[src/rtl/bytestriping_pkg.sv]
// Shared constants for the byte striper pair (TX and RX): lane count and the
// idle/pad symbol defaults used to recognise padding on the receive side.
package bytestriping_pkg;

  localparam int          NUM_LANES     = 4;
  localparam logic [7:0]  IDLE_BYTE_DEF = 8'hBC;
  localparam logic [7:0]  PAD_BYTE_DEF  = 8'hF7;

  typedef enum logic {
    EMPTY = 1'b0,
    FILL  = 1'b1
  } stripe_state_t;

  // Lanes at and above n hold padding in a flushed group of n bytes.
  function automatic logic [NUM_LANES-1:0] pad_mask_f(input logic [1:0] n);
    return {NUM_LANES{1'b1}} << n;
  endfunction

endpackage

[src/rtl/bytestriping_tx.sv]
// Transmit byte striper: collects one byte per clock into groups of four and
// presents each group across four lanes for one cycle; partial groups are padded on flush.
module bytestriping_tx
  import bytestriping_pkg::*;
#(
  parameter int               WIDTH     = 8,
  parameter logic [WIDTH-1:0] IDLE_BYTE = IDLE_BYTE_DEF,
  parameter logic [WIDTH-1:0] PAD_BYTE  = PAD_BYTE_DEF
) (
  input  logic                 clk,
  input  logic                 reset,
  input  logic [WIDTH-1:0]     data,
  input  logic                 valid,
  output logic [WIDTH-1:0]     data_out0,
  output logic [WIDTH-1:0]     data_out1,
  output logic [WIDTH-1:0]     data_out2,
  output logic [WIDTH-1:0]     data_out3,
  output logic                 valid_out,
  output logic [NUM_LANES-1:0] pad_mask,
  output logic [7:0]           group_cnt
);

  stripe_state_t                            state;
  logic [1:0]                               ptr;
  logic [NUM_LANES-2:0][WIDTH-1:0]          stg;
  logic [NUM_LANES-1:0][WIDTH-1:0]          lanes;

  assign data_out0 = lanes[0];
  assign data_out1 = lanes[1];
  assign data_out2 = lanes[2];
  assign data_out3 = lanes[3];

  always_ff @(posedge clk) begin
    if (reset) begin
      // Staged bytes are dropped outright; no flush group leaves on reset.
      state     <= EMPTY;
      ptr       <= '0;
      stg       <= '0;
      lanes     <= {NUM_LANES{IDLE_BYTE}};
      valid_out <= 1'b0;
      pad_mask  <= '0;
      group_cnt <= '0;
    end else if (valid) begin
      if (ptr != 2'd3) begin
        for (int i = 0; i < NUM_LANES-1; i++)
          if (ptr == 2'(i)) stg[i] <= data;
        ptr       <= ptr + 2'd1;
        state     <= FILL;
        lanes     <= {NUM_LANES{IDLE_BYTE}};
        valid_out <= 1'b0;
        pad_mask  <= '0;
      end else begin
        lanes     <= {data, stg[2], stg[1], stg[0]};
        valid_out <= 1'b1;
        pad_mask  <= '0;
        ptr       <= '0;
        state     <= EMPTY;
        group_cnt <= group_cnt + 8'd1;
      end
    end else if (state == FILL) begin
      for (int i = 0; i < NUM_LANES; i++)
        lanes[i] <= (2'(i) < ptr && i < NUM_LANES-1) ? stg[i] : PAD_BYTE;
      pad_mask  <= pad_mask_f(ptr);
      valid_out <= 1'b1;
      ptr       <= '0;
      state     <= EMPTY;
      group_cnt <= group_cnt + 8'd1;
    end else begin
      lanes     <= {NUM_LANES{IDLE_BYTE}};
      valid_out <= 1'b0;
      pad_mask  <= '0;
    end
  end

endmodule

[config.mk]
export PLATFORM = asap7
export DESIGN_NAME = bytestriping_tx
export DESIGN_NICKNAME = d
export VERILOG_FILES = /design/src/rtl/bytestriping_pkg.sv /design/src/rtl/bytestriping_tx.sv
export SDC_FILE = /design/constraint.sdc
export NUM_CORES = 1
export LEC_CHECK = 0
export BUFFER_PORTS_ARGS = -buffer_cell BUFx2_ASAP7_75t_R
export CORE_UTILIZATION = 30
export CORNER = TC
export DETAILED_ROUTE_END_ITERATION = 12
export GPL_TIMING_DRIVEN = 0
export SETUP_SLACK_MARGIN = 2.0
export SYNTH_ARGS = -nofsm -noshare
export SYNTH_HDL_FRONTEND = slang
export SYNTH_SLANG_ARGS = --single-unit
[constraint.sdc]
# times in ps, capacitances in fF
create_clock -name clk -period 280 [get_ports clk]
set_clock_uncertainty 15 [all_clocks]
set_input_delay 14 -clock clk [delete_from_list [all_inputs] [get_ports clk]]
set_output_delay 14 -clock clk [all_outputs]
set_load 2 [all_outputs]
==> metrics, run 1 <==
postcts setup bufs=0; max_cap viols=0; Initial Util=30.9%; core area=125 um2; Cells after DPL=409; Data required, critical path=317 ps; clock tree buffer depth=2; HP Start=data[7]; most used flip-flop cell after synthesis=DFFHQNx1; hold endpoint=stg[15]; Post-synth top cells=72 x DFFHQNx1, 52 x INVx1, 39 x NAND2x1, 31 x OA211x2; Mapped Nets=284; endpoints failing hold=0; fin. max-slew vios=0; FMAX=3710 MHz; hpwl dp=516 um; status=complete, no violations; worst reg2reg endpoint=data_out3[6]; Final min period=270 ps; final setup TNS=0 ps; Total Wirelength=726 um; GR Util All Layers=5.15%; largest net degree at the start of global routing=13; r2r worst-path depth=7; TritonCTS Buffers=9; # diodes=0; chip width=13.3 um; placed inst area=45.0 um2; CTS tree=built; # clock sinks=72; Synth async-reset ratio=0%; Buf/Inv on CP=3; fin cells=457; Clk pin slew, worst setup/hold paths=23 ps; layout cell share with drive strength beyond 1=46.9%; Final GP Congestion=0.531; DR WL M4=56 um; post-cts resize count=0; number of fill cells=646; Cell Chain, Critical Path=BUFx6f, NOR2x1, AO21x2, NAND2x2, INVx8, OA21x2, BUFx2; port bufs=54; # IOs=56; worst-skew pair later-pin latency=63 ps; Hold Crit Depth=4; vias in the first global route=2440; Crit-path slowest cell=DFFHQNx1; first-pass GRT wire length=1.15 mm; Yosys top cell area share=54.4%; critical path capture point type=register; Synth area leaders=DFFHQNx1 54%, OA211x2 9.4%, NAND2x1 8.8%, INVx1 5.9%, OAI21x1 2.4%; leak pwr=48.0 nW; CP Max Fanout=10; synth-to-layout area growth=28.7%; Rel. slew slack=77.5%; RSZ-0062 raised after global routing=no; PD cells=13100 nW/um2; R2R setup slack=10 ps; Die Ht=13.3 um; NumNets Final=382; Vias=2489; Syn Inst Count=273; initial drt markers=55; hold crit path type=in2reg; drt drc=0; Crit path arrival time=307 ps; fin crit share=96.3%; YS warnings=1; antenna-violating nets left=0; post-route cell area=49.7 um2; utilization after layout=39.8%; Worst Setup Start Kind=register; synthesized cell area=38.6 um2; H-tree Lvls=3; Synth Area per Inst=0.141 um2; M3 WL=334 um; post-synthesis cell type count=28; VDD IR max=0.00491 V; post-synth top area cell=DFFHQNx1; kind of critical path=reg2reg; Total Power=0.000650 W; CTS root buffer=BUFx4; grt total ovfl=0; total die area=178 um2; CP top delay family=buffers and inverters; Pre-Repair DR Iteration Count=4; synthesized flop and latch total=72; worst r2r src=ptr[1]; most frequent cell after synthesis=DFFHQNx1; vias per cell=5.45; Setup-failing EPs final=0; worst slew pin tran=72.1 ps; DR WL/cell=1.59 um; M2 WL=304 um; highest metal used=M5; crit-path max cell delay=62 ps; Seq/Total Area, Yosys=54.4%; Cell Rows=41
-- sequential cells by signal, summed over array words and instances (netlist names) --
name and count:
ptr 2, pad_mask 4, data_out3 8, state 1
stg 24, data_out0 8, data_out2 8, valid_out 1
data_out1 8, group_cnt 8
-- power breakdown --
part           total (W)  switching [W]  internal [W]
registers       0.000323     0.00000709      0.000316
logic          0.0000579      0.0000288     0.0000290
clock network   0.000269       0.000108      0.000161
total           0.000650       0.000144      0.000506
-- worst reg2reg max path, delay by kind of cell, from the launching register on --
kind,cells,stage delay (ps)
AO/OA/AOI/OAI,2,60
buffers and inverters,3,68
flip-flops,1,62
AND/OR/NAND/NOR,2,55
-- cell families after synthesis --
logic type | synth area share [%]
compound gates | 17.9
xor+xnor | 0.415
buf+inv | 10.5
flops | 54.4
simple gates | 16.8
-- area by class of cell --
class / count / area, um2 / area share [%]
repair buffers: 87 / 6.34 / 12.8
clock inverters: 2 / 0.146 / 0.293
multi-input cells: 133 / 13.6 / 27.3
well taps: 82 / 2.39 / 4.81
clock buffers: 13 / 2.20 / 4.43
plain buffers: 14 / 1.57 / 3.17
flip-flops and latches: 72 / 21.0 / 42.2
inverters: 54 / 2.49 / 5.02
-- through the flow --
stage	setup WS [ps]	hold slack [ps]
after detailed placement	24.3	21.4
after floorplan	36.1	-6.29
after CTS	9.93	3.92
final	10.2	5.31
after global placement	25.6	20.6
after global routing	2.01	2.15
-- worst max-delay path by stage --
| stage | startpoint | to | slack (ps) | cells past startpoint |
|---|---|---|---|---|
| after floorplan | ptr[1] | group_cnt[7] | 36 | 6 |
| after global placement | ptr[1] | group_cnt[7] | 26 | 6 |
| after detailed placement | ptr[1] | stg[14] | 24 | 7 |
| after CTS | ptr[1] | data_out3[6] | 10 | 7 |
| after global routing | ptr[1] | data_out3[1] | 2 | 7 |
| final | ptr[1] | data_out3[6] | 10 | 7 |
-- metal layers --
metal | global-route usage, % | vias up
M3 | 9.40 | 114
M6 | 0 | 0
M2 | 11.5 | 1276
M7 | 0 | -
M5 | 2.18 | 0
M1 | - | 1060
M4 | 2.33 | 39
-- repair_timing --
| action | in CTS | in global routing |
|---|---|---|
| hold buffers | 33 | 0 |
| hold endpoints to repair | 53 | 0 |
| endpoints found under the setup margin | 0 | 3 |
-- cells in the final DEF (no fill, tap or decap), types with 3 or more instances in the layout --
cell type   n
NAND2x1    39
OR3x1       6
AO21x1      4
DFFHQNx1   72
BUFx6f      6
NOR2x1      3
BUFx4       9
AND3x1      5
INVx1      52
OAI21x1     8
INVx3       3
OA211x2    31
OA21x2      9
OR2x2       9
AOI21x1     7
BUFx2      91
No activity file was read; power rests on OpenSTA's default activity.
==> run 2, diff against run 1 <==
- MAX_ROUTING_LAYER: default -> M5
==> run 2 against run 1 <==
  * Non-clock buffer count rose by 4
  * Flip-flop and latch count unchanged
  * Clock power is essentially flat
  * Wire length is 0.28% higher
  * Cell area rose by 0.70%
  * Final cell count increased by 0.88%
  * Power is essentially flat
  * Core utilization increased by 0.28 points
  * Sequential share of layout area is 0.30 points lower
  * Register-to-register slack gained 9 ps
  * Largest power group unchanged
==> metrics, run 2 (same netlist as run 1, synthesis figures left out) <==
# diodes=0; NumNets Final=386; max reg flops=24; leak pwr=48.8 nW; # IOs=56; vias per cell=5.39; TritonCTS Buffers=9; Data required, critical path=317 ps; FMAX=3840 MHz; utilization after layout=40.1%; largest net degree at the start of global routing=13; Die Ht=13.3 um; placed inst area=45.0 um2; most frequent cells in the layout=91 x BUFx2, 72 x DFFHQNx1, 52 x INVx1, 39 x NAND2x1, 31 x OA211x2; area taken by multi-input logic gates=13.6 um2; chip width=13.3 um; first-pass GRT wire length=1.16 mm; CP Max Fanout=10; Hold Crit Depth=4; Initial Util=30.9%; M2 WL=308 um; Final GP Congestion=0.553; endpoints failing hold=0; Buf/Inv on CP=3; Total Power=0.000651 W; kind of critical path=reg2reg; Pre-Repair DR Iteration Count=3; synth-to-layout area growth=29.6%; Fin Hold WS=5.37 ps; DR WL M4=51 um; clock tree buffer depth=2; highest metal used=M5; fin. max-slew vios=0; CTS root buffer=BUFx4; Final min period=261 ps; GR Util All Layers=6.72%; r2r worst-path depth=7; critical path capture point type=register; drt drc=0; Cell Rows=41; number of cells on the critical path=7; antenna-violating nets left=0; max_cap viols=0; Setup-failing EPs final=0; hold crit path type=in2reg; CTS tree=built; Vias=2483; grt total ovfl=0; H-tree Lvls=3; Crit-path slowest cell=DFFHQNx1; port bufs=54; PD cells=13000 nW/um2; DR WL/cell=1.58 um; hpwl dp=516 um; Crit path arrival time=297 ps; commonest non-fill, non-tap cell in the layout=BUFx2; M3 WL=337 um; Cell Chain, Critical Path=BUFx6f, NOR2x1, AO21x2, NAND2x2, INVx8, OA21x2, BUFx2; RSZ-0062 raised after global routing=no; worst-skew pair later-pin latency=63 ps; Clk pin slew, worst setup/hold paths=24 ps; CP top delay family=buffers and inverters; Rel. slew slack=77.2%; post-route cell area=50.1 um2; # clock sinks=72; worst slew pin tran=73.0 ps; status=complete, no violations; Worst Setup Start Kind=register; total die area=178 um2; VDD IR max=0.00491 V; initial drt markers=37; fin crit share=93.1%; number of fill cells=648; core area=125 um2; Storage cell area=21.0 um2; crit-path max cell delay=62 ps; vias in the first global route=2437; largest reg by FF count=stg; layout cell share with drive strength beyond 1=47.5%; Total Wirelength=728 um; final setup TNS=0 ps
## run 2: cell count changes in the layout (fill, tap and decap cells not counted)
cell	change
BUFx3	+4
## run 2: final timing paths
check                           startpoint      endpoint  slack, ps
worst max-delay path                ptr[1]  data_out3[0]         19
worst min-delay path               data[3]       stg[19]          5
worst max register to register      ptr[1]  data_out3[0]         19
worst min register to register     stg[20]  data_out2[4]         35
## run 2: what timing repair did
action / in CTS / in global routing
endpoints found under the hold margin: 53 / 0
setup buffers: 0 / 4
gates resized for setup: 0 / 0
endpoints found under the setup margin: 0 / 3
hold buffers: 33 / 0
## run 2: routing by layer
metal	global-route usage [%]	vias up
M7	-	-
M6	-	0
M5	2.11	0
M4	2.04	44
M3	9.47	115
M2	11.8	1256
M1	-	1068
## run 2: cell type report
class / instances / area share (%)
clock inverter: 2 / 0.291
sequential: 72 / 41.9
multi-input combinational: 133 / 27.1
clock buffer: 13 / 4.40
timing repair buffer: 91 / 13.4
buffer: 14 / 3.15
tap: 82 / 4.78
inverter: 54 / 4.98
## run 2: report_power, final
part | switching, W | internal (W)
clock | 0.000108 | 0.000161
sequential | 0.00000708 | 0.000316
combinational | 0.0000290 | 0.0000296
total | 0.000144 | 0.000507
## run 2: worst register-to-register path, stage delays in order (launching register included)
cell and delay [ps]:
DFFHQNx1 62, BUFx6f 29, NOR2x1 27, AO21x2 36
NAND2x2 22, INVx8 19, OA21x2 23, BUFx2 17
## run 2: stage by stage
stage               setup WS [ps]  cells
floorplan                    36.1    273
global placement             25.5    409
detailed placement           24.2    409
CTS                          9.84    457
global route                 10.7    461
finish                       19.3    461
==> run 3, diff against run 2 <==
- CTS_BUF_LIST: default -> BUFx16f_ASAP7_75t_R
==> run 3 against run 2 <==
  * Fmax is 1.4% higher
  * Register-to-register slack improved by 4 ps
  * First-iteration DRC count is 43% higher
  * Final cell count decreased by 3.9%
  * Wire length down 2.6%
  * Sequential share of layout area is 0.061 points lower
  * Non-clock buffer count down 18
  * Core utilization up 0.058 points
  * Clock power rose by 51%
  * Critical path depth shrank 1
  * Power rose by 21%
  * Critical endpoint is now group_cnt[7]
==> metrics, run 3 (same netlist as run 1, synthesis figures left out) <==
status=complete, no violations; number of fill cells=643; layout cell share with drive strength beyond 1=44.9%; hold crit path type=in2reg; worst slew pin tran=73.4 ps; leak pwr=49.1 nW; Crit path arrival time=274 ps; Data required, critical path=297 ps; Storage cell area=21.0 um2; NumNets Final=368; setup slack at placement=24.2 ps; utilization after layout=40.1%; Initial Util=30.9%; kind of critical path=reg2reg; # clock sinks=72; Buf/Inv on CP=2; Crit-path slowest cell=DFFHQNx1; synth-to-layout area growth=29.8%; port bufs=54; CTS tree=built; Clk pin slew, worst setup/hold paths=11 ps; worst-skew pair later-pin latency=49 ps; R2R setup slack=23 ps; Rel. slew slack=77.1%; vias in the first global route=2372; core area=125 um2; vias per cell=5.39; largest net degree at the start of global routing=13; area taken by multi-input logic gates=13.6 um2; fin crit share=91.8%; final setup TNS=0 ps; DR WL/cell=1.60 um; antenna-violating nets left=0; max_cap viols=0; TritonCTS Buffers=9; Total Wirelength=709 um; hpwl dp=516 um; Final min period=257 ps; Final GP Congestion=0.553; PD cells=15800 nW/um2; critical path capture point type=register; Cell Chain, Critical Path=BUFx6f, OR2x6, OA21x2, BUFx6f, OAI21x1, AND3x2; first-pass GRT wire length=1.13 mm; Worst Setup Start Kind=register; CP Max Fanout=10; chip width=13.3 um; drt drc=0; Pre-Repair DR Iteration Count=3; total die area=178 um2; post-route setup slack=22.9 ps; VDD IR max=0.00755 V; grt total ovfl=0; FMAX=3890 MHz; endpoints failing hold=0; RSZ-0062 raised after global routing=no; largest reg by FF count=stg; most frequent cells in the layout=77 x BUFx2, 72 x DFFHQNx1, 52 x INVx1, 39 x NAND2x1, 31 x OA211x2; Die Ht=13.3 um; CP top delay family=simple AND/OR/NAND/NOR gates; crit-path max cell delay=58 ps; commonest non-fill, non-tap cell in the layout=BUFx2; initial drt markers=53; # diodes=0; most used cell, CP=BUFx6f; H-tree Lvls=3; max reg flops=24; postcts setup bufs=0; clock tree buffer depth=2; Cell Rows=41; Vias=2388; fin. max-slew vios=0; GR Util All Layers=6.68%; # IOs=56; Setup-failing EPs final=0; CTS root buffer=BUFx16f; Fin Hold WS=0.0956 ps
-- run 3: cell count changes in the layout (fill, tap and decap cells not counted), sizes merged --
cell	previous run	this run
INV	56	58
BUF	118	98
-- run 3: stage by stage --
step | instance area, um2 | cells | power [W]
detailed placement | 45.0 | 409 | 0.000387
global route | 50.1 | 443 | 0.000806
CTS | 50.1 | 443 | 0.000794
global placement | 45.0 | 409 | 0.000387
finish | 50.1 | 443 | 0.000790
floorplan | 38.6 | 273 | 0.000375
-- run 3: final cells by class --
| class | instances | share of cell area (%) |
|---|---|---|
| inverters | 54 | 4.97 |
| flip-flops and latches | 72 | 41.9 |
| clock inverters | 4 | 0.524 |
| repair buffers | 73 | 10.6 |
| clock buffers | 11 | 7.04 |
| plain buffers | 14 | 3.14 |
| multi-input cells | 133 | 27.1 |
| well taps | 82 | 4.77 |
-- run 3: power by group --
group,switching (W),total (W),internal (W)
Sequential,0.00000709,0.000329,0.000322
Combinational,0.0000283,0.0000559,0.0000276
Clock,0.000133,0.000405,0.000272
-- run 3: worst min-delay path, stage by stage --
cell and delay (ps):
BUFx2 15, BUFx2 21, OR2x2 23
-- run 3: path summary, 6_finish.rpt --
check             startpoint           end  cells past startpoint
setup / recovery      ptr[1]  group_cnt[7]                      6
hold / removal       data[5]  data_out3[5]                      3
setup reg to reg      ptr[1]  group_cnt[7]                      6
hold reg to reg       stg[7]  data_out0[7]                      1
-- run 3: routing by layer --
layer  wire length (um)  global-route usage, %
M7                    0                      -
M4                   55                   2.08
M5                   32                   2.37
M3                  322                   9.29
M2                  299                   11.6
M6                    0                      -
-- run 3: repair_timing --
action / CTS / global route
hold buffers: 19 / 0
hold endpoints to repair: 39 / 0
gates resized for setup: 0 / 0
